**src/rtl/c_tile_drain.sv**
```systemverilog
// c_tile_drain: egress DMA that reads the C result tile from BRAM and streams it to the host.
// Define C_TILE_DRAIN_STALL_EN to build the backpressure stall counter on stall_cycles.
module c_tile_drain #(
    parameter  int W     = 32,
    parameter  int DEPTH = 64,
    localparam int AW    = $clog2(DEPTH)
) (
    input  logic          clk,
    input  logic          rst,
    input  logic          start_drain,
    input  logic [AW:0]   count,
    output logic          bram_re,
    output logic [AW-1:0] bram_raddr,
    input  logic [W-1:0]  bram_rdata,
    output logic          out_valid,
    input  logic          out_ready,
    output logic [W-1:0]  out_data,
    output logic          out_last,
    output logic          busy,
    output logic          drain_done,
    output logic [31:0]   stall_cycles
);

    typedef enum logic [1:0] {
        S_IDLE,
        S_RUN,
        S_DONE
    } state_e;

    localparam logic [AW:0] DEPTH_C = (AW+1)'(DEPTH);
    localparam logic [AW:0] ONE_C   = (AW+1)'(1);

    state_e state_q, state_d;

    logic [AW:0]  eff_count_q, eff_count_d;
    logic [AW:0]  rd_ptr_q, rd_ptr_d;
    logic         inflight_q, inflight_d;
    logic         inflight_last_q, inflight_last_d;
    logic [W-1:0] fifo_data_q [2];
    logic [W-1:0] fifo_data_d [2];
    logic [1:0]   fifo_last_q, fifo_last_d;
    logic         wr_idx_q, wr_idx_d;
    logic         rd_idx_q, rd_idx_d;
    logic [1:0]   occ_q, occ_d;

    logic         start_acc;
    logic         head_valid;
    logic         pop;
    logic         push;
    logic [2:0]   pending;
    logic         can_issue;

    assign start_acc  = (state_q == S_IDLE) && start_drain;
    assign head_valid = (occ_q != 2'd0);
    assign pop        = head_valid && out_ready;
    assign push       = inflight_q;

    // Entries that will occupy the FIFO after this edge, excluding a read issued now.
    assign pending   = {1'b0, occ_q} + {2'b00, inflight_q} - {2'b00, pop};
    assign can_issue = (rd_ptr_q < eff_count_q) && (pending < 3'd2);

    always_ff @(posedge clk) begin
        if (rst) begin
            state_q <= S_IDLE;
        end else begin
            state_q <= state_d;
        end
    end

    always_comb begin
        state_d = state_q;
        case (state_q)
            S_IDLE: if (start_drain) state_d = S_RUN;
            S_RUN:  if (pop && fifo_last_q[rd_idx_q]) state_d = S_DONE;
            S_DONE: state_d = S_IDLE;
            default: state_d = S_IDLE;
        endcase
    end

    always_comb begin
        busy       = (state_q == S_RUN);
        drain_done = (state_q == S_DONE);
        bram_re    = (state_q == S_RUN) && can_issue;
        bram_raddr = bram_re ? rd_ptr_q[AW-1:0] : '0;
        out_valid  = head_valid;
        out_data   = head_valid ? fifo_data_q[rd_idx_q] : '0;
        out_last   = head_valid ? fifo_last_q[rd_idx_q] : 1'b0;
    end

    always_comb begin
        eff_count_d     = eff_count_q;
        rd_ptr_d        = rd_ptr_q;
        inflight_d      = bram_re;
        inflight_last_d = bram_re && (rd_ptr_q == eff_count_q - ONE_C);
        fifo_data_d     = fifo_data_q;
        fifo_last_d     = fifo_last_q;
        wr_idx_d        = wr_idx_q;
        rd_idx_d        = rd_idx_q;
        occ_d           = occ_q;

        if (start_acc) begin
            eff_count_d = ((count == '0) || (count > DEPTH_C)) ? DEPTH_C : count;
            rd_ptr_d    = '0;
        end

        if (bram_re) begin
            rd_ptr_d = rd_ptr_q + ONE_C;
        end

        // Data returning from last cycle's read lands in the FIFO tail.
        if (push) begin
            fifo_data_d[wr_idx_q] = bram_rdata;
            fifo_last_d[wr_idx_q] = inflight_last_q;
            wr_idx_d              = ~wr_idx_q;
        end

        if (pop) begin
            rd_idx_d = ~rd_idx_q;
        end

        case ({push, pop})
            2'b10:   occ_d = occ_q + 2'd1;
            2'b01:   occ_d = occ_q - 2'd1;
            default: occ_d = occ_q;
        endcase
    end

    always_ff @(posedge clk) begin
        if (rst) begin
            eff_count_q     <= '0;
            rd_ptr_q        <= '0;
            inflight_q      <= 1'b0;
            inflight_last_q <= 1'b0;
            for (int i = 0; i < 2; i++) begin
                fifo_data_q[i] <= '0;
            end
            fifo_last_q     <= '0;
            wr_idx_q        <= 1'b0;
            rd_idx_q        <= 1'b0;
            occ_q           <= '0;
        end else begin
            eff_count_q     <= eff_count_d;
            rd_ptr_q        <= rd_ptr_d;
            inflight_q      <= inflight_d;
            inflight_last_q <= inflight_last_d;
            fifo_data_q     <= fifo_data_d;
            fifo_last_q     <= fifo_last_d;
            wr_idx_q        <= wr_idx_d;
            rd_idx_q        <= rd_idx_d;
            occ_q           <= occ_d;
        end
    end

`ifdef C_TILE_DRAIN_STALL_EN
    logic [31:0] stall_q, stall_d;

    // Counts RUN cycles where the host holds off a valid beat; saturates, holds until next start.
    always_comb begin
        stall_d = stall_q;
        if (start_acc) begin
            stall_d = '0;
        end else if ((state_q == S_RUN) && head_valid && !out_ready &&
                     (stall_q != 32'hFFFF_FFFF)) begin
            stall_d = stall_q + 32'd1;
        end
    end

    always_ff @(posedge clk) begin
        if (rst) begin
            stall_q <= '0;
        end else begin
            stall_q <= stall_d;
        end
    end

    assign stall_cycles = stall_q;
`else
    assign stall_cycles = '0;
`endif

endmodule

```
**config.mk**
```make
export PLATFORM = asap7
export DESIGN_NAME = c_tile_drain
export DESIGN_NICKNAME = d
export VERILOG_FILES = /design/src/rtl/c_tile_drain.sv
export SDC_FILE = /design/constraint.sdc
export NUM_CORES = 1
export LEC_CHECK = 0
export ABC_CLOCK_PERIOD_IN_PS = 210
export CAP_MARGIN = 15
export CORE_MARGIN = 1
export CORE_UTILIZATION = 30
export CORNER = BC
export DETAILED_ROUTE_END_ITERATION = 8
export DONT_BUFFER_PORTS = 1
export HOLD_SLACK_MARGIN = 15.0
export SLEW_MARGIN = 20
export SYNTH_ARGS = -nofsm -noshare
export SYNTH_HDL_FRONTEND = slang
export SYNTH_SLANG_ARGS = --single-unit
export TNS_END_PERCENT = 50
```
**constraint.sdc**
```tcl
# times in ps, capacitances in fF
create_clock -name clk -period 210 [get_ports clk]
set_input_delay 31.5 -clock clk [delete_from_list [all_inputs] [get_ports clk]]
set_output_delay 31.5 -clock clk [all_outputs]
set_load 10 [all_outputs]
```
======== Yosys cells after proc, flatten, opt, wreduce, memory -nomap -nowiden ========
Cells that the tools add are included.
word-level totals
  register bits ........................... 88
  input port bits ......................... 43
operators by class
  add/sub/neg operators ................... 6
  equality and inequality tests ........... 7
  magnitude comparators ................... 9
  muxes and demuxes ....................... 21
  bitwise operators ....................... 4
  reduce and logical (&&, ||, !) cells .... 15
operator list
  kind                                                  count
  2-to-1 mux 32 bit                                     5
  bitwise mux 64 bit                                    1
  demux 32 bit (select 1 bit)                           1
  2-to-1 mux 7 bit                                      3
  logical AND 1 bit                                     8
  one-hot mux 2 bit (2 select lines)                    2
  adder 7 x 1 -> 7 bit, second input constant           1
  == test 7 bit                                         1
  greater-than comparator 7 bit, second input constant  1
  zero test 7 bit                                       1
  < comparator 7 bit                                    1
  subtractor 7 x 1 -> 7 bit, second input constant      1
  2-to-1 mux 6 bit                                      1
  nonzero test 2 bit                                    3
  == test 2 x 1 -> 1 bit, second input constant         2
  == test 2 bit, second input constant                  2
  >= comparator 2 bit, second input constant            2
  < comparator 1 x 2 -> 1 bit, second input constant    2
  2-to-1 mux 1 bit                                      4
  2-to-1 mux 2 bit                                      2
  inverter 1 -> 2 bit                                   2
  adder 2 x 1 -> 3 bit                                  1
  < comparator 3 x 2 -> 1 bit, second input constant    1
  subtractor 3 x 1 -> 3 bit                             1
  12 further kinds                                      13

======== Depth between registers and ports, before layout ========
Gate-level depths: netlist (run 1).
  depth in word-level cells ............... 7
  gate-level depth with buffers ........... 8

======== Worst setup path after synthesis (run 1) ========
Ideal clock, no wire load.
  path kind ............................... reg2out
  start point ............................. reg rd_ptr_q[3]
  end point ............................... out bram_re
  cell stages (with the launch flop) ...... 8
  arrival ................................. 197.6 ps
  slack ................................... -19.1 ps
  required time ........................... 178.5 ps
  path through ............................ DFFHQNx1 XOR2x1 AO21x1 OR3x1 OA31x2 BUFx6f NAND2x2 INVx1
between the ends
  word-level cells in the longest chain between the ends .. 3
RTL lines
  what                      line  source
  start: declaration        36    logic [AW:0] rd_ptr_q, rd_ptr_d;
  start signal: assignment  143   rd_ptr_q <= rd_ptr_d;
  < comparator 7 bit        60    assign can_issue = (rd_ptr_q < eff_count_q) && (pending < 3'd2);
  logical AND 1 bit         60
  logical AND 1 bit         83    bram_re = (state_q == S_RUN) && can_issue;
  end: declaration          12    output logic bram_re,
Every way passes these cells.

======== Worst setup path after layout (run 1) ========
  start point ............................. reg rd_ptr_q[3]
  end point ............................... out bram_raddr[5]
between the ends
  word-level cells in the longest chain between the ends .. 4
RTL lines
  what                line  source
  < comparator 7 bit  60
  logical AND 1 bit   60
  logical AND 1 bit   83
  2-to-1 mux 6 bit    84    bram_raddr = bram_re ? rd_ptr_q[AW-1:0] : '0;
  end: declaration    13    output logic [AW-1:0] bram_raddr,
Every way passes these cells.

==> results of run 1 <==
critical path, cell delays in order (launching register included):
cell	delay, ps
DFFHQNx2	50
XOR2x1	21
AO21x1	20
OR3x1	25
OA31x2	24
AND3x1	19
BUFx6f	18
per-stage QoR:
step / std cells / hold WS, ps / TNS (ps) / total power, mW / worst slack, ps
2_1_floorplan: 578 / 42.58 / -15.61 / 0.9102 / -4.239
3_3_place_gp: 653 / 33.64 / 0 / 0.9121 / 0.5915
3_5_place_dp: 653 / 35.30 / -1.433 / 0.9142 / -0.8171
4_1_cts: 814 / -9.115 / -622.8 / 1.479 / -47.87
5_1_grt: 829 / 14.97 / -1002 / 1.518 / -55.54
6_report: 829 / 18.35 / -652.8 / 1.479 / -48.43
cell usage in the layout, fill, tap and decap left out, types with 2 or more instances in the layout:
cell type  count
INVx1         58
OR4x1          3
AO21x1         8
NAND2x2        3
OA211x2      106
OR3x1          8
TIELOx1       32
NAND2x1      106
XNOR2x2        3
NOR2x1        14
BUFx4          9
INVx4          2
BUFx2        151
DFFHQNx2       2
AOI211x1       2
OA31x2         2
BUFx24         3
AO31x2         4
AND3x2         5
AND3x1        11
AND2x2        12
BUFx6f        17
BUFx3         30
DFFHQNx1      86
OR2x2          2
AND4x1         8
OA21x2        13
XOR2x2         3
AOI21x1        3
cells in the mapped netlist, types with 2 or more instances:
| library cell | count | area share |
|---|---|---|
| DFFHQNx1 | 88 | 0.38 |
| BUFx2 | 67 | 0.072 |
| OA211x2 | 106 | 0.18 |
| INVx1 | 59 | 0.038 |
| AO21x1 | 8 | 0.010 |
| BUFx3 | 4 | 0.0052 |
| OR3x1 | 8 | 0.010 |
| AND3x1 | 16 | 0.021 |
| AND2x2 | 12 | 0.015 |
| BUFx6f | 3 | 0.0065 |
| OA21x2 | 13 | 0.020 |
| OR2x2 | 2 | 0.0026 |
| NOR2x1 | 14 | 0.018 |
| NAND2x1 | 108 | 0.14 |
| AOI211x1 | 2 | 0.0052 |
| AOI21x1 | 2 | 0.0034 |
| AND4x1 | 8 | 0.012 |
| XNOR2x2 | 3 | 0.0071 |
| AO31x2 | 4 | 0.014 |
| OR4x1 | 3 | 0.0045 |
| XOR2x2 | 3 | 0.0071 |
worst max-delay path by stage:
stage | from | endpoint | cells past startpoint
6_report | rd_ptr_q[3] | bram_raddr[5] | 6
5_1_grt | rd_ptr_q[3] | bram_raddr[5] | 6
4_1_cts | rd_ptr_q[3] | bram_raddr[5] | 6
3_5_place_dp | rd_ptr_q[3] | rd_ptr_q[4] | 7
3_3_place_gp | rd_ptr_q[3] | rd_ptr_q[5] | 7
2_1_floorplan | rd_ptr_q[3] | bram_re | 7
metal layers:
layer / share of wire / GRT usage / up-vias / wire length (microns)
M7: 0 / 0 / - / 0
M6: 0 / 0 / 0 / 0
M5: 0.045 / 0.02043 / 0 / 71
M4: 0.11 / 0.02780 / 68 / 177
M3: 0.49 / 0.1342 / 328 / 775
M2: 0.36 / 0.1364 / 2867 / 570
M1: - / - / 2123 / -
power by group:
group	switching (mW)	total, mW	internal (mW)	leakage (nW)
clock network	0.237	0.515	0.278	2.09
registers	0.0181	0.679	0.661	14.6
logic	0.159	0.285	0.126	43.8
flip-flops by register name, summed over array words and instances, names as in the netlist:
signal	flops
rd_idx_q	1
fifo_last_q	2
eff_count_q	7
inflight_last_q	1
inflight_q	1
fifo_data_q	64
wr_idx_q	1
state_q	2
rd_ptr_q	7
occ_q	2
timing repair:
item                       in CTS  in global routing
setup endpoints to repair      42                 43
gates cloned                    5                  2
setup buffers                   4                  1
pin swaps                      11                  7
resized for setup              13                  8
hold endpoints to repair       84                  7
hold buffers                  137                 12
layout make-up:
type / instances / share of cell area
clock inverter: 3 / 0.005730
tap: 110 / 0.03707
multi-input combinational: 324 / 0.3943
inverter: 60 / 0.03134
sequential: 88 / 0.2969
clock buffer: 13 / 0.02427
tie: 32 / 0.01618
timing repair buffer: 199 / 0.1941
logic make-up (layout without fill, tap and decap cells):
family | Yosys count | after routing | share of synthesized area
DFF | 88 | 88 | 0.3787
other | 1 | 32 | 0.0006454
xor gates and xnor gates | 7 | 7 | 0.01678
buffers and inverters | 136 | 275 | 0.1265
AOI/OAI and AO/OA | 140 | 142 | 0.2461
adders and majority gates | 1 | 1 | 0.001936
and+or+nand+nor | 174 | 174 | 0.2293
==> flow_metrics.py, run 1 <==
metrics = {
    "hold_path": {
        "whs_endpoint": "eff_count_q[2]",
        "min_path_cells": 4,
        "hp-class": "primary input to flop",
        "min_from": "count[2]",
    },
    "timing": {
        "layout_setup_ws_ps": -48.43,
        "fmaxAchievable_ghz": 3.870,
        "period_share": 1.231,
        "hold_viol": 0,
        "period_minus_slack_ps": 258.4,
        "rsz0062_at_grt": "yes",
        "slew_violations": 0,
        "worst_pin_slew_ps": 106.4,
        "setup_viol": 40,
        "finalClockSkew_ps": 2.949,
        "relSlewSlack": 0.6675,
    },
    "critical_path": {
        "crit_path_end_kind": "primary output",
        "critical_path_arrival_ps": 227,
        "worst-path-max-fanout": 5,
        "r2r_cells": 7,
        "reg2reg_from": "rd_ptr_q[3]",
        "worstReg2RegEnd": "rd_ptr_q[4]",
        "rrSetupSlack_ps": 2,
        "cp-start-kind": "flop",
        "crit_required_ps": 179,
        "critPathKind": "flop to primary output",
    },
    "run_status": {
        "failed_checks": "negative setup slack",
        "outcome": "finished, violations left",
    },
    "finish": {
        "drive_above_1_share": 0.5229,
        "design_area_sq_um": 86.52,
        "diodes": 0,
        "multiInputGateArea_sq_um": 34.12,
        "nFillCells": 1052,
        "area_growth_pct": 27.67,
        "ff_latch_area_sq_um": 25.69,
        "final_nets": 757,
        "final_util": 0.3895,
    },
    "placed_design": {
        "hpwl_microns": 979.7,
        "io_buffers": 0,
        "placed_cell_area_sq_um": 71.09,
        "place.gp.congestion": 0.5276,
    },
    "clock_tree": {
        "cts_max_path_buffers": 2,
        "h-tree-depth": 3,
        "cts_tree": "built",
        "clock_latency_ps": 48,
        "cts-buffers-inserted": 9,
        "clockRootBuffer": "BUFx4",
        "cts.sinks": 88,
        "clk_pin_slew_worst_paths_ps": 21,
    },
    "route": {
        "drc": 0,
        "via_per_inst": 6.497,
        "routed_wl_mm": 1.595,
        "drt_iter0_drc": 111,
        "dr.pass1.iters": 4,
        "drtAntennaViolNets": 0,
        "num_vias": 5386,
        "wl_per_cell_microns": 1.924,
    },
    "flow_run": {
        "max_cap_viol_count": 0,
    },
    "power": {
        "power.leakage_nw": 60.47,
        "pwr_density_cell_nw_per_um2": 17100,
        "max-vdd-ir-drop_mv": 3.865,
    },
    "yosys": {
        "synth-seq-area-share": 0.3787,
        "ys_ff_latch": 88,
        "synth_warnings": 1,
        "synth_area_sq_um": 67.77,
        "postSynthCellCount": 547,
        "synthFlopType": "DFFHQNx1",
        "synthArstFlopShare": 0,
        "synthDistinctLibCells": 35,
        "avgSynthCellArea_sq_um": 0.1239,
    },
    "global_route": {
        "grt_pass1_vias": 5116,
        "grt_pass1_wl_mm": 2.448,
        "grt_max_degree": 71,
        "overflow": 0,
        "track_usage": 0.06536,
    },
    "floorplan": {
        "core_sq_um": 222.1,
        "row_count": 55,
        "start_util": 0.3051,
        "design.die.area_sq_um": 290.0,
        "die_w_microns": 17.03,
        "ioPinCount": 118,
        "die_y_microns": 17.03,
    },
}
(Power assumes the default switching activity.)
==> run 2, diff against run 1 <==
CTS_BUF_LIST = BUFx16f_ASAP7_75t_R   (was not set)
==> flow_metrics.py, run 2 (synthesis gave the netlist of run 1 again) <==
metrics = {
    "global_route": {
        "track_usage": 0.06214,
        "grt_pass1_vias": 4917,
        "overflow": 0,
        "grt_max_degree": 71,
        "grt_pass1_wl_mm": 2.323,
    },
    "critical_path": {
        "crit_path_end_kind": "primary output",
        "worst-path-max-fanout": 5,
        "r2r_cells": 7,
        "critPathKind": "flop to primary output",
        "cp-start-kind": "flop",
        "crit_required_ps": 179,
        "critical_path_arrival_ps": 214,
        "reg2reg_from": "rd_ptr_q[3]",
        "rrSetupSlack_ps": 1,
        "worstReg2RegEnd": "rd_ptr_q[4]",
    },
    "power": {
        "seq_power_share": 0.400,
        "p_sw_mw": 0.4536,
        "intPower_mw": 1.267,
        "power.leakage_nw": 58.47,
        "swShare": 0.2637,
        "max-vdd-ir-drop_mv": 6.134,
        "pwr_density_cell_nw_per_um2": 20480,
        "power.total_mw": 1.720,
        "clkPwrFrac": 0.448,
        "power_frac_comb": 0.152,
    },
    "flow_run": {
        "max_cap_viol_count": 0,
    },
    "finish": {
        "reg_top3": "fifo_data_q x64, eff_count_q x7, rd_ptr_q x7",
        "drive_above_1_share": 0.4881,
        "ff_latch_area_sq_um": 25.69,
        "final_common_cell": "BUFx2",
        "top_register": "fifo_data_q",
        "largest_reg_flops": 64,
        "area_growth_pct": 23.97,
        "final_cell_mix": "BUFx2, OA211x2, NAND2x1",
        "diodes": 0,
        "final_nets": 708,
        "layoutNonFillerInstCount": 780,
        "design_area_sq_um": 84.01,
        "nFillCells": 1044,
        "final_util": 0.3782,
        "multiInputGateArea_sq_um": 34.18,
    },
    "route": {
        "dr.pass1.iters": 4,
        "wl_per_cell_microns": 1.909,
        "num_vias": 5087,
        "drtAntennaViolNets": 0,
        "via_per_inst": 6.522,
        "drc": 0,
        "routed_wl_mm": 1.489,
        "drt_iter0_drc": 100,
    },
    "run_status": {
        "failed_checks": "negative setup slack",
        "outcome": "finished, violations left",
    },
    "floorplan": {
        "ioPinCount": 118,
        "row_count": 55,
        "design.die.area_sq_um": 290.0,
        "die_w_microns": 17.03,
        "core_sq_um": 222.1,
        "die_y_microns": 17.03,
        "start_util": 0.3051,
    },
    "timing": {
        "finalClockSkew_ps": 3.219,
        "slew_violations": 0,
        "rsz0062_at_grt": "yes",
        "period_minus_slack_ps": 245.1,
        "worst_pin_slew_ps": 106.0,
        "setup_viol": 8,
        "fmaxAchievable_ghz": 4.080,
        "period_share": 1.167,
        "relSlewSlack": 0.6688,
        "layout_setup_ws_ps": -35.08,
        "hold_viol": 0,
        "setup_tns_ps": -205.0,
        "fin_hold_ws_ps": 18.59,
    },
    "placed_design": {
        "hpwl_microns": 979.7,
        "placed_cells": 653,
        "place.gp.congestion": 0.5276,
        "io_buffers": 0,
        "pre_cts_slack_ps": -0.8171,
        "placed_cell_area_sq_um": 71.09,
    },
    "clock_tree": {
        "cts_max_path_buffers": 2,
        "cts-buffers-inserted": 9,
        "cts.sinks": 88,
        "h-tree-depth": 3,
        "clock_latency_ps": 39,
        "clockRootBuffer": "BUFx16f",
        "clk_pin_slew_worst_paths_ps": 12,
        "cts_tree": "built",
    },
    "hold_path": {
        "whs_endpoint": "rd_ptr_q[6]",
        "hp-class": "primary input to flop",
        "min_from": "rst",
        "min_path_cells": 3,
    },
}
==> run 2: cell count changes in the layout (fill, tap and decap cells not counted), sizes merged <==
cell,change
BUF,-51
INV,+2
==> run 2: how the worst max path moves through the flow <==
stage,end,slack (ps),from
2_1_floorplan,bram_re,-4,rd_ptr_q[3]
3_3_place_gp,rd_ptr_q[5],0.6,rd_ptr_q[3]
3_5_place_dp,rd_ptr_q[4],-0.8,rd_ptr_q[3]
4_1_cts,bram_raddr[5],-34,rd_ptr_q[3]
5_1_grt,bram_raddr[5],-41,rd_ptr_q[3]
6_report,bram_raddr[5],-35,rd_ptr_q[3]
==> run 2: area by class of cell <==
type | count | share of cell area
Tie cell | 32 | 0.01666
Tap cell | 110 | 0.03818
Timing Repair Buffer | 150 | 0.1512
Clock buffer | 11 | 0.04200
Inverter | 60 | 0.03228
Multi-Input combinational cell | 324 | 0.4068
Clock inverter | 5 | 0.007116
Sequential cell | 88 | 0.3058
==> run 2: worst max-delay path, cell delays in order (launching register included) <==
cell      delay [ps]
DFFHQNx2          47
XOR2x1            21
AO21x1            20
OR3x1             26
OA31x2            24
AND3x1            19
BUFx6f            18
==> run 2: what timing repair did <==
item	CTS	global route
gates cloned	4	1
endpoints found under the setup margin	33	43
resized for setup	6	9
endpoints found under the hold margin	79	6
pin swaps	7	7
setup buffers	0	1
hold buffers	101	5
==> run 2: power by group through the flow <==
| stage | Clock (mW) | Sequential (mW) | Combinational [mW] |
|---|---|---|---|
| after global routing | 0.799 | 0.687 | 0.273 |
| after detailed placement | 0 | 0.705 | 0.209 |
| after global placement | 0 | 0.705 | 0.207 |
| after CTS | 0.780 | 0.688 | 0.257 |
| final | 0.770 | 0.688 | 0.262 |
| after floorplan | 0 | 0.704 | 0.206 |
==> run 2: metal layers <==
metal | wire length, microns | track usage
M2 | 552 | 0.1303
M3 | 710 | 0.1250
M4 | 157 | 0.02890
M5 | 68 | 0.01958
M6 | 0 | 0
M7 | 0 | 0
==> run 3, diff against run 2 <==
ABC_AREA = 1   (was not set)
CORE_UTILIZATION = 48   (was 30)
PLACE_DENSITY = 0.68   (was not set)
==> flow_metrics.py, run 3 <==
metrics = {
    "run_status": {
        "outcome": "finished, violations left",
        "failed_checks": "negative setup slack",
    },
    "placed_design": {
        "io_buffers": 0,
        "place.gp.congestion": 0.5299,
        "placed_cell_area_sq_um": 73.50,
        "placed_cells": 631,
        "hpwl_microns": 908.1,
    },
    "timing": {
        "hold_viol": 0,
        "worst_pin_slew_ps": 120.3,
        "rsz0062_at_grt": "yes",
        "period_minus_slack_ps": 236.3,
        "period_share": 1.125,
        "layout_setup_ws_ps": -26.28,
        "fmaxAchievable_ghz": 4.232,
        "slew_violations": 0,
        "finalClockSkew_ps": 3.591,
        "relSlewSlack": 0.6241,
        "setup_tns_ps": -303.6,
        "setup_viol": 39,
    },
    "critical_path": {
        "cp.depth": 8,
        "worstReg2RegEnd": "rd_ptr_q[5]",
        "critical_path_arrival_ps": 205,
        "slowest_stage": "DFFHQNx1",
        "crit_family": "simple AND/OR/NAND/NOR gates",
        "worst-path-max-fanout": 8,
        "worstSetupStartpoint": "eff_count_q[4]",
        "rrSetupSlack_ps": 10,
        "cp-start-kind": "flop",
        "critPathKind": "flop to primary output",
        "cp_slowest_stage_delay_ps": 41,
        "reg2reg_from": "rd_ptr_q[0]",
        "crit_required_ps": 179,
        "path_cells": "INVx2, NOR2x1, INVx1, NAND2x1, NOR2x2, NAND3x2, AND3x1, BUFx6f",
        "crit_path_end_kind": "primary output",
        "crit_end": "bram_raddr[4]",
        "r2r_cells": 11,
        "crit_buf_inv": 3,
    },
    "yosys": {
        "postSynthCellCount": 519,
        "synth_top_area_share": 0.3856,
        "synth.area.top_cells": "DFFHQNx1, NAND2x1, OA211x2, AOI21x1, BUFx2",
        "avgSynthCellArea_sq_um": 0.1282,
        "synth.most_common_cell": "NAND2x1",
        "synthDistinctLibCells": 30,
        "synthArstFlopShare": 0,
        "synth_warnings": 1,
        "synth_area_sq_um": 66.54,
        "yosysTopAreaCell": "DFFHQNx1",
        "synth-seq-area-share": 0.3856,
        "synth_common_cells": "NAND2x1, DFFHQNx1, BUFx2, OA211x2, AOI21x1",
        "synthFlopType": "DFFHQNx1",
        "ys_ff_latch": 88,
    },
    "route": {
        "routed_wl_mm": 1.399,
        "drtAntennaViolNets": 0,
        "num_vias": 4989,
        "via_per_inst": 6.652,
        "drt_iter0_drc": 61,
        "wl_per_cell_microns": 1.865,
        "drc": 0,
        "dr.pass1.iters": 3,
    },
    "clock_tree": {
        "cts-buffers-inserted": 9,
        "clock_latency_ps": 39,
        "cts_max_path_buffers": 2,
        "clk_pin_slew_worst_paths_ps": 9,
        "cts.sinks": 88,
        "clockRootBuffer": "BUFx16f",
        "h-tree-depth": 3,
        "cts_tree": "built",
    },
    "finish": {
        "layoutNonFillerInstCount": 750,
        "area_growth_pct": 28.51,
        "reg_top3": "fifo_data_q x64, eff_count_q x7, rd_ptr_q x7",
        "diodes": 0,
        "final_nets": 703,
        "multiInputGateArea_sq_um": 34.64,
        "largest_reg_flops": 64,
        "final_common_cell": "NAND2x1",
        "top_register": "fifo_data_q",
        "ff_latch_area_sq_um": 25.69,
        "final_cell_mix": "NAND2x1, BUFx2, DFFHQNx1",
        "design_area_sq_um": 85.51,
        "nFillCells": 698,
        "drive_above_1_share": 0.4352,
    },
    "power": {
        "max-vdd-ir-drop_mv": 6.999,
        "pwr_density_cell_nw_per_um2": 21940,
        "power.leakage_nw": 59.59,
        "power.total_mw": 1.876,
    },
    "hold_path": {
        "hp-class": "primary input to flop",
    },
    "floorplan": {
        "die_y_microns": 13.77,
        "core_sq_um": 136.0,
        "ioPinCount": 118,
        "design.die.area_sq_um": 189.7,
        "die_w_microns": 13.77,
        "row_count": 43,
        "start_util": 0.4891,
    },
    "global_route": {
        "grt_max_degree": 56,
        "track_usage": 0.09182,
        "grt_pass1_vias": 4871,
        "grt_pass1_wl_mm": 2.292,
        "overflow": 0,
    },
    "flow_run": {
        "max_cap_viol_count": 0,
    },
}
[run 3: power breakdown]
group	internal, mW	switching [mW]
clock	0.399	0.262
combinational	0.210	0.293
sequential	0.685	0.0265
[run 3: how the worst min path moves through the flow]
stage	startpoint	end	slack (ps)	cells past startpoint
floorplan	count[0]	eff_count_q[0]	37	1
global placement	rst	rd_ptr_q[1]	29	1
detailed placement	rst	rd_ptr_q[6]	28	1
CTS	bram_rdata[31]	fifo_data_q[63]	15	2
global route	bram_rdata[5]	fifo_data_q[37]	15	2
finish	bram_rdata[12]	fifo_data_q[44]	17	2
[run 3: worst register-to-register path, delay by kind of cell (launching register included)]
kind / cells / stage delay [ps]
buffers and inverters: 4 / 49
AO/OA/AOI/OAI: 1 / 9
AND/OR/NAND/NOR: 6 / 89
flip-flops: 1 / 41
[run 3: cells by family (layout without fill, tap and decap cells)]
logic type                count (synthesis)  in the layout  synth area share
and+or+nand+nor                         150            150            0.2128
other                                     1             32         0.0006573
AOI/OAI and AO/OA                       167            167            0.2745
buffers and inverters                   102            216           0.09947
DFF                                      88             88            0.3856
xor gates and xnor gates                 11             11           0.02695
[run 3: routing by layer]
layer | vias to the layer above | routed length, microns | global-route usage
M6 | 0 | 0 | 0
M1 | 1968 | - | -
M7 | - | 0 | 0
M4 | 83 | 132 | 0.02983
M5 | 0 | 65 | 0.03610
M3 | 309 | 684 | 0.1854
M2 | 2629 | 517 | 0.1966
[run 3: timing repair]
| action | in CTS | in global routing |
|---|---|---|
| hold buffers | 84 | 5 |
| setup buffers | 4 | 7 |
| pin swaps | 6 | 7 |
| cloned | 4 | 0 |
| endpoints found under the hold margin | 81 | 7 |
| gates resized for setup | 15 | 8 |
| endpoints found under the setup margin | 40 | 41 |
[run 3: through the flow]
| step | util | worst slack [ps] | hold WS, ps |
|---|---|---|---|
| after floorplan | - | 1.976 | 36.71 |
| after global routing | 0.6286 | -35.59 | 15.05 |
| after CTS | 0.6193 | -29.46 | 15.02 |
| after global placement | 0.5402 | 9.341 | 28.63 |
| after detailed placement | 0.5402 | 6.155 | 28.48 |
| final | 0.6286 | -26.28 | 16.77 |
[run 3: area by class of cell]
cell class | count | area share
inverters | 34 | 0.01876
clock buffers | 9 | 0.03376
flip-flops and latches | 88 | 0.3004
multi-input cells | 328 | 0.4051
repair buffers | 167 | 0.1918
tie cells | 32 | 0.01637
clock inverters | 6 | 0.004433
well taps | 86 | 0.02933
